**src/rtl/hazard_pkg.sv**
```systemverilog
// Shared encodings for the pipeline hazard/stall sequencer.
// Forwarding selects, wait-FSM states and the forwarding priority helper.
package hazard_pkg;

  localparam logic [1:0] FWD_RF  = 2'b00;
  localparam logic [1:0] FWD_WB  = 2'b01;
  localparam logic [1:0] FWD_MEM = 2'b10;

  typedef enum logic [1:0] {
    IDLE = 2'd0,
    WAIT = 2'd1,
    ERR  = 2'd2
  } mw_state_e;

  // M is the younger producer, so it wins over W; $0 never forwards.
  function automatic logic [1:0] fwd_sel(
    input logic [4:0] src,
    input logic [4:0] wr_m,
    input logic       rw_m,
    input logic [4:0] wr_w,
    input logic       rw_w
  );
    logic [1:0] sel;
    sel = FWD_RF;
    if (src != 5'd0) begin
      if (rw_m && src == wr_m)
        sel = FWD_MEM;
      else if (rw_w && src == wr_w)
        sel = FWD_WB;
    end
    return sel;
  endfunction

endpackage

```
**src/rtl/hazard_ctrl_mem_wait_fsm.sv**
```systemverilog
// Data-memory wait-state tracker with timeout.
// memwait is Mealy: it asserts in the same cycle the un-acked request appears.
module mem_wait_fsm
  import hazard_pkg::*;
#(
  parameter int MEM_TIMEOUT = 15,
  parameter int CNT_W       = 4
) (
  input  logic CLK,
  input  logic rst,
  input  logic MemReqM,
  input  logic MemAckM,
  output logic memwait,
  output logic MemTimeout
);

  mw_state_e        state;
  mw_state_e        state_n;
  logic [CNT_W-1:0] cnt;
  logic [CNT_W-1:0] cnt_n;

  always_ff @(posedge CLK) begin
    if (!rst) begin
      state <= IDLE;
      cnt   <= '0;
    end else begin
      state <= state_n;
      cnt   <= cnt_n;
    end
  end

  always_comb begin
    state_n = state;
    cnt_n   = cnt;
    memwait = 1'b0;
    unique case (state)
      IDLE: begin
        if (MemReqM && !MemAckM) begin
          state_n = WAIT;
          cnt_n   = CNT_W'(1);
          memwait = 1'b1;
        end
      end
      WAIT: begin
        if (MemAckM) begin
          state_n = IDLE;
          cnt_n   = '0;
        end else begin
          memwait = 1'b1;
          if (cnt == CNT_W'(MEM_TIMEOUT))
            state_n = ERR;
          else
            cnt_n = cnt + CNT_W'(1);
        end
      end
      ERR: begin
        state_n = ERR;
      end
      default: begin
        state_n = IDLE;
        cnt_n   = '0;
      end
    endcase
  end

  assign MemTimeout = (state == ERR);

endmodule

```
**src/rtl/hazard_ctrl.sv**
```systemverilog
// Hazard and stall sequencer for the 5-stage pipeline.
// Forwarding selects, load/branch stalls, memory-wait freeze, stall counter.
module hazard_ctrl
  import hazard_pkg::*;
#(
  parameter int MEM_TIMEOUT = 15,
  parameter int CNT_W       = 4,
  parameter int PERF_W      = 16
) (
  input  logic              CLK,
  input  logic              rst,
  input  logic [4:0]        RsD,
  input  logic [4:0]        RtD,
  input  logic [4:0]        RsE,
  input  logic [4:0]        RtE,
  input  logic [4:0]        WriteRegE,
  input  logic [4:0]        WriteRegM,
  input  logic [4:0]        WriteRegW,
  input  logic              RegWriteE,
  input  logic              RegWriteM,
  input  logic              RegWriteW,
  input  logic              MemtoRegE,
  input  logic              MemtoRegM,
  input  logic              BranchD,
  input  logic              MemReqM,
  input  logic              MemAckM,
  output logic              StallF,
  output logic              StallD,
  output logic              StallE,
  output logic              StallM,
  output logic              FlushE,
  output logic [1:0]        ForwardAE,
  output logic [1:0]        ForwardBE,
  output logic              ForwardAD,
  output logic              ForwardBD,
  output logic              MemTimeout,
  output logic [PERF_W-1:0] StallCount
);

  logic memwait;
  logic lwstall;
  logic brstall;
  logic hz;
  logic hz_only;

  mem_wait_fsm #(
    .MEM_TIMEOUT(MEM_TIMEOUT),
    .CNT_W      (CNT_W)
  ) u_mem_wait (
    .CLK       (CLK),
    .rst       (rst),
    .MemReqM   (MemReqM),
    .MemAckM   (MemAckM),
    .memwait   (memwait),
    .MemTimeout(MemTimeout)
  );

  assign ForwardAE = fwd_sel(RsE, WriteRegM, RegWriteM,
                             WriteRegW, RegWriteW);
  assign ForwardBE = fwd_sel(RtE, WriteRegM, RegWriteM,
                             WriteRegW, RegWriteW);

  assign ForwardAD = (RsD != 5'd0) && RegWriteM
                     && (RsD == WriteRegM);
  assign ForwardBD = (RtD != 5'd0) && RegWriteM
                     && (RtD == WriteRegM);

  // $0 is deliberately not excluded here; a spurious stall is harmless.
  assign lwstall = MemtoRegE && ((RtE == RsD) || (RtE == RtD));

  assign brstall = BranchD && (
      (RegWriteE && ((WriteRegE == RsD) || (WriteRegE == RtD)))
   || (MemtoRegM && ((WriteRegM == RsD) || (WriteRegM == RtD))));

  assign hz      = lwstall | brstall;
  assign hz_only = hz & ~memwait;

  // A memory wait freezes the whole front end; E must keep its contents.
  always_comb begin
    StallF = 1'b0;
    StallD = 1'b0;
    StallE = 1'b0;
    StallM = 1'b0;
    FlushE = 1'b0;
    unique case (1'b1)
      memwait: begin
        StallF = 1'b1;
        StallD = 1'b1;
        StallE = 1'b1;
        StallM = 1'b1;
      end
      hz_only: begin
        StallF = 1'b1;
        StallD = 1'b1;
        FlushE = 1'b1;
      end
      default: begin
        StallF = 1'b0;
      end
    endcase
  end

  always_ff @(posedge CLK) begin
    if (!rst)
      StallCount <= '0;
    else if (StallF && (StallCount != '1))
      StallCount <= StallCount + PERF_W'(1);
  end

endmodule

```
**config.mk**
```make
export PLATFORM = asap7
export DESIGN_NAME = hazard_ctrl
export DESIGN_NICKNAME = d
export VERILOG_FILES = /design/src/rtl/hazard_pkg.sv /design/src/rtl/hazard_ctrl_mem_wait_fsm.sv /design/src/rtl/hazard_ctrl.sv
export SDC_FILE = /design/constraint.sdc
export NUM_CORES = 1
export LEC_CHECK = 0
export BUFFER_PORTS_ARGS = -buffer_cell BUFx4_ASAP7_75t_R
export CAP_MARGIN = 20
export CORE_ASPECT_RATIO = 1.1
export CORE_MARGIN = 2
export CORE_UTILIZATION = 53
export CORNER = BC
export DETAILED_ROUTE_END_ITERATION = 8
export PLACE_DENSITY_LB_ADDON = 0.3
export SETUP_SLACK_MARGIN = 50.0
export SKIP_CTS_REPAIR_TIMING = 1
export SYNTH_ARGS = -nofsm -noshare
export SYNTH_HDL_FRONTEND = slang
export SYNTH_SLANG_ARGS = --single-unit
```
**constraint.sdc**
```tcl
# times in ps, capacitances in fF
create_clock -name CLK -period 250 [get_ports CLK]
set_input_delay 25 -clock CLK [delete_from_list [all_inputs] [get_ports CLK]]
set_output_delay 25 -clock CLK [all_outputs]
set_load 10 [all_outputs]
```
==> impl_summary.log, run 1 <==
[metrics] run status: complete, no violations
[metrics] pin count of the biggest net entering global routing: 19
[metrics] dominant cells by area after synthesis: XNOR2x2 (24%), DFFHQNx1 (22%), AND3x1 (6.3%)
[metrics] via count: about 2500
[metrics] Via-to-Cell Ratio: 6.42
[metrics] LEAKAGE: between 20 and 30 nW
[metrics] clock tree from TritonCTS: done
[metrics] post-detailed-placement half-perimeter wirelength: just under 600 um
[metrics] number of H-tree branching levels: 1
[metrics] die outline area: 130 sq um
[metrics] nature of the critical path endpoint: register
[metrics] Fin. Hold Viols: 0
[metrics] CP required: 280 ps
[metrics] number of primary I/O pins: 73
[metrics] post-route fraction of the period consumed by the critical path: 0.892
[metrics] total core area: around 53 sq um
[metrics] synthesized area per cell: around 0.12 sq um
[metrics] Main synth FF type: DFFHQNx1
[metrics] Port Buffer Count: slightly above 70
[metrics] starting density of the core: 0.550
[metrics] Post-synth ARST share: 0
[metrics] Cell variety after synth: 29
[metrics] First DRT Iteration DRCs: 50
[metrics] Critical Path Source Type: register
[metrics] PnR Total Power: roughly 0.00036 W
[metrics] highest-delay cell along the critical path: DFFHQNx1
[metrics] Final Wtd Congestion: around 0.57
[metrics] area share of the largest cell type after synthesis: 0.238
[metrics] DR WL/cell: between 1.5 and 2 um
[metrics] library cell occupying the most area in the post-synthesis netlist: XNOR2x2
[metrics] top achievable clock speed: 4.49 GHz
[metrics] first-pass iteration count of the detailed router: 4
[metrics] sinks on the clock net: 22
[metrics] final critical-path required period: ~220 ps
[metrics] cell at the root of the clock tree: BUFx2
[metrics] RSZ-0062 raised after global routing: true
[metrics] relative slew slack: 0.875
[metrics] Total GRT Usage: 0.0612
[metrics] post-detailed-routing wire length: about 710 um
[metrics] Row Count: 28
[metrics] Final Setup Violations: 0
[metrics] buffer levels on the longest clock path: 2
[metrics] max-slew violations: 0
[metrics] path class of the lowest-slack min-delay path: input port to register
[metrics] layout-stage area growth over the synthesis result: 38.2%
[metrics] slew at the pin with the worst max-slew slack: 39.9 ps
[metrics] CP Buf/Inv Count: 1
[metrics] clock latency reported for the late side of the worst-skew pair: approximately 37 ps
[metrics] Crit Path Class: register to register
[metrics] Setup TNS Final: 0 ps
[metrics] synthesized netlist net count: about 280
[metrics] width of the chip: approximately 11 um
[metrics] netlist area before placement: between 20 and 30 sq um
[metrics] Post-layout nets: 373
[metrics] Power Density: between 8000 and 9000 nW/um^2
[metrics] number of remaining DRC errors: 0
[metrics] Num CTS Buffers: 3
[metrics] wire length of the first global-routing pass: between 1000 and 1500 um
[metrics] Yosys Warn Count: 1
[metrics] number of global-route vias before repair: between 2000 and 2500
[metrics] post-synthesis instance total: approximately 240
[metrics] total global routing overflow: 0
[metrics] fraction of final layout cells sized beyond drive strength 1: 0.572
[metrics] family of cells with the greatest summed delay on the critical path: simple AND/OR/NAND/NOR gates
[metrics] Setup Skew: just under 4 ps
[metrics] antenna cell count: 0
[metrics] worst endpoint data arrival time: around 250 ps
[metrics] sequential-to-total area share from yosys stat: 0.222
[metrics] cell chain of the critical path: OR4x1 -> OR5x1 -> BUFx3 -> NOR2x2 -> NOR2x1 -> OA211x2 -> XNOR2x2 -> AND2x2
[metrics] antenna-violating nets left: 0
[metrics] Critical Path Fanout Max: 4
[metrics] IR Drop Worst-Case VDD: around 2.7 mV
[metrics] clock input transition at the sequential cells of the worst setup and hold paths: between 30 and 40 ps
[metrics] number of register bits inferred by synthesis: 22
[metrics] largest stage delay on the critical path: roughly 46 ps
[metrics] die outline height: about 12 um
[metrics] max-cap violations: 0
==> cells in the mapped netlist (6+ instances only) <==
master    instances
AND2x2           14
AND3x1           21
AND4x1            8
AO21x1            8
BUFx2             6
DFFHQNx1         22
INVx1            40
NOR2x1           10
OA211x2          12
OA21x2           12
XNOR2x2          43
==> worst paths after layout <==
kind / startpoint / end / slack (ps) / cells past startpoint
max: StallCount[1] / StallCount[12] / 27 / 8
min: rst / StallCount[13] / 13 / 2
max reg2reg: StallCount[1] / StallCount[12] / 27 / 8
min reg2reg: u_mem_wait.cnt[2] / u_mem_wait.cnt[2] / 52 / 2
==> layout by cell type, fill, tap and decap left out, types with 5 or more instances in the layout <==
master    Yosys  layout
AND3x1       21      21
AOI21x1       5       5
OR3x1         5       5
AND2x2       14      14
OA21x2       12      12
AND4x1        8       8
INVx1        40      40
NOR2x1       10       8
DFFHQNx1     22      22
OR5x1         5       5
AO21x1        8       8
BUFx3         2      18
XNOR2x2      43      43
BUFx4         0      67
OA211x2      12      12
==> metrics by stage <==
step                utilization  instances  worst slack, ps  hold WS, ps  cell area, sq um
finish                    0.760        383             27.0         13.1              40.0
global route              0.760        383             22.7         12.3              40.0
CTS                       0.717        364             15.3         12.9              37.8
detailed placement        0.712        360             17.6         50.7              37.5
global placement          0.712        360             21.7         49.3              37.5
floorplan                     -        239             24.5         43.2              29.4
==> layer usage <==
layer	vias up	wire length [um]	GRT usage
M7	-	0	0
M6	0	0	0
M5	0	48	0.0296
M4	34	82	0.0353
M3	145	330	0.122
M2	1295	254	0.113
M1	983	-	-
==> cell families (layout without fill, tap and decap cells) <==
group | count (synthesis) | after routing | synth area share
XOR/XNOR | 46 | 46 | 0.256
flip-flops | 22 | 22 | 0.222
AND/OR/NAND/NOR | 77 | 77 | 0.255
AO/OA/AOI/OAI | 46 | 46 | 0.186
buffers and inverters | 48 | 136 | 0.0816
==> cell type report <==
type                       instances  area, sq um
clock inverter                     1       0.0729
timing repair buffer              92         9.46
sequential                        22         6.42
tap                               56         1.63
multi-input combinational        169         20.5
inverter                          40         1.75
clock buffer                       3        0.219
fill                             261         12.7
==> sequential cells by signal, summed over array words and instances, names as in the netlist <==
register / cells
StallCount: 16
u_mem_wait.cnt: 4
u_mem_wait.state: 2
==> power breakdown <==
part           internal (W)  total (W)  switching, W
sequential         0.000135   0.000138    0.00000252
clock             0.0000188  0.0000633     0.0000446
combinational     0.0000926   0.000157     0.0000646
Power figures use the tool's default switching activity.
==> run 2, diff against run 1 <==
Settings changed: CAP_MARGIN 20 to unset, RECOVER_POWER set to 25.
==> run 2 against run 1 <==
Register-to-register slack hardly changed. Setup slack hardly changed. Combinational power hardly changed. Flip-flop and latch count stayed put. Count of clock-buffer cells in the layout stayed put. Critical path type unchanged. Largest cell class unchanged. Highest routed layer unchanged.
==> impl_summary.log, run 2 (synthesized netlist as in run 1, its figures left out) <==
[metrics] antenna cell count: 0 (unchanged)
[metrics] Setup TNS Final: 0 ps (unchanged)
[metrics] amount of wire on M4 after detailed routing: 81 um (was 82 um)
[metrics] sinks on the clock net: 22 (unchanged)
[metrics] width of the chip: 11.0 um (unchanged)
[metrics] clock latency reported for the late side of the worst-skew pair: 37 ps (about the same)
[metrics] die outline height: 11.8 um (unchanged)
[metrics] clock tree from TritonCTS: done (unchanged)
[metrics] layout-stage area growth over the synthesis result: 37.3% (was 38.2%)
[metrics] Port Buffer Count: 72 (unchanged)
[metrics] LEAKAGE: 29.5 nW (was 29.8 nW)
[metrics] First DRT Iteration DRCs: 48 (was 50)
[metrics] Crit Path Class: register to register (unchanged)
[metrics] IR Drop Worst-Case VDD: 2.69 mV (about the same)
[metrics] Power Density: 9010 nW/um^2 (was 8950 nW/um^2)
[metrics] buffer levels on the longest clock path: 2 (unchanged)
[metrics] DR WL/cell: 1.87 um (was 1.86 um)
[metrics] cell chain of the critical path: OR4x1 -> OR5x1 -> BUFx3 -> NOR2x2 -> NOR2x1 -> OA211x2 -> XNOR2x2 -> AND2x2 (unchanged)
[metrics] routed length on M2: 255 um (was 254 um)
[metrics] run status: complete, no violations (unchanged)
[metrics] worst endpoint data arrival time: 253 ps (about the same)
[metrics] Num CTS Buffers: 3 (unchanged)
[metrics] post-detailed-routing wire length: 715 um (was 714 um)
[metrics] die outline area: 130 sq um (unchanged)
[metrics] Top Registers: StallCount x16, u_mem_wait.cnt x4, u_mem_wait.state x2 (unchanged)
[metrics] top register by number of flip-flops: StallCount (unchanged)
[metrics] Total GRT Usage: 0.0612 (unchanged)
[metrics] max-cap violations: 0 (unchanged)
[metrics] pin count of the biggest net entering global routing: 19 (unchanged)
[metrics] routed length on M3: 330 um (unchanged)
[metrics] Critical Path Source Type: register (unchanged)
[metrics] max-slew violations: 0 (unchanged)
[metrics] fraction of final layout cells sized beyond drive strength 1: 0.572 (unchanged)
[metrics] final critical-path required period: 223 ps (about the same)
[metrics] Final Wtd Congestion: 0.568 (unchanged)
[metrics] via count: 2459 (was 2457)
[metrics] starting density of the core: 0.550 (unchanged)
[metrics] post-route fraction of the period consumed by the critical path: 0.892 (about the same)
[metrics] most common cell after layout, fill and taps aside: BUFx4 (unchanged)
[metrics] number of global-route vias before repair: 2252 (unchanged)
[metrics] number of remaining DRC errors: 0 (unchanged)
[metrics] post-detailed-placement half-perimeter wirelength: 585 um (unchanged)
[metrics] path class of the lowest-slack min-delay path: input port to register (unchanged)
[metrics] top achievable clock speed: 4.48 GHz (was 4.49 GHz)
[metrics] total core area: 52.7 sq um (unchanged)
[metrics] highest metal used: M5 (unchanged)
[metrics] Via-to-Cell Ratio: 6.42 (about the same)
[metrics] RSZ-0062 raised after global routing: true (unchanged)
[metrics] CP required: 280 ps (about the same)
[metrics] Final Setup Violations: 0 (unchanged)
[metrics] number of primary I/O pins: 73 (unchanged)
[metrics] PnR Total Power: 0.000358 W (about the same)
[metrics] cell at the root of the clock tree: BUFx2 (unchanged)
[metrics] total global routing overflow: 0 (unchanged)
[metrics] number of H-tree branching levels: 1 (unchanged)
[metrics] Post-layout nets: 373 (unchanged)
[metrics] relative slew slack: 0.875 (unchanged)
[metrics] Fillers: 267 (was 261)
[metrics] Fin. Hold Viols: 0 (unchanged)
[metrics] antenna-violating nets left: 0 (unchanged)
[metrics] slew at the pin with the worst max-slew slack: 39.9 ps (unchanged)
[metrics] highest-delay cell along the critical path: DFFHQNx1 (unchanged)
[metrics] first-pass iteration count of the detailed router: 4 (unchanged)
[metrics] Critical Path Fanout Max: 4 (unchanged)
[metrics] family of cells with the greatest summed delay on the critical path: simple AND/OR/NAND/NOR gates (unchanged)
[metrics] flip-flop count of the largest register after layout: 16 (unchanged)
[metrics] share of the core filled with cells in the final layout: 0.755 (was 0.760)
[metrics] largest stage delay on the critical path: 46 ps (about the same)
[metrics] leading cell types in the layout, fill and taps excluded: BUFx4 (58), XNOR2x2 (43), INVx1 (40), DFFHQNx1 (22), AND3x1 (21) (was BUFx4 (67), XNOR2x2 (43), INVx1 (40), DFFHQNx1 (22), AND3x1 (21))
[metrics] Row Count: 28 (unchanged)
[metrics] CP Buf/Inv Count: 1 (unchanged)
[metrics] Setup Skew: 3.91 ps (was 3.93 ps)
[metrics] wire length of the first global-routing pass: 1060 um (unchanged)
[metrics] clock input transition at the sequential cells of the worst setup and hold paths: 31 ps (about the same)
[metrics] nature of the critical path endpoint: register (unchanged)
[run 2: worst register-to-register path, stage delays in order, from the launching register on]
cell,delay (ps)
DFFHQNx1,46
OR4x1,29
OR5x1,41
BUFx3,20
NOR2x2,9
NOR2x1,10
OA211x2,27
XNOR2x2,21
AND2x2,14
[run 2: worst paths after layout]
check,to,slack (ps),start,cells after the start
worst max-delay path,StallCount[12],27,StallCount[1],8
worst min-delay path,StallCount[13],13,rst,2
worst max register to register,StallCount[12],27,StallCount[1],8
worst min register to register,u_mem_wait.cnt[2],52,u_mem_wait.cnt[2],2
[run 2: report_power, final]
part	leakage (nW)	switching (W)	internal, W
clock	0.179	0.0000445	0.0000188
combinational	25.7	0.0000647	0.0000926
sequential	3.62	0.00000252	0.000135
total	29.5	0.000112	0.000246
[run 2: metal layers]
metal,vias to the layer above,track usage
M7,-,0
M6,0,0
M5,0,0.0296
M4,34,0.0353
M3,147,0.122
M2,1295,0.113
M1,983,-
[run 2: layout make-up]
class,count,area [sq um],share of cell area
sequential,22,6.42,0.161
clock inverter,1,0.0729,0.00183
tap,56,1.63,0.0411
clock buffer,3,0.219,0.00550
timing repair buffer,92,9.20,0.231
multi-input combinational,169,20.5,0.515
inverter,40,1.75,0.0440
[run 2: stage by stage]
stage	cells	cell area, sq um	hold slack (ps)	setup WS (ps)
6_report	383	39.7	13.2	27.0
5_1_grt	383	39.7	12.3	22.7
4_1_cts	364	37.8	12.9	15.3
3_5_place_dp	360	37.5	50.7	17.6
3_3_place_gp	360	37.5	49.3	21.7
2_1_floorplan	239	29.4	43.2	24.5
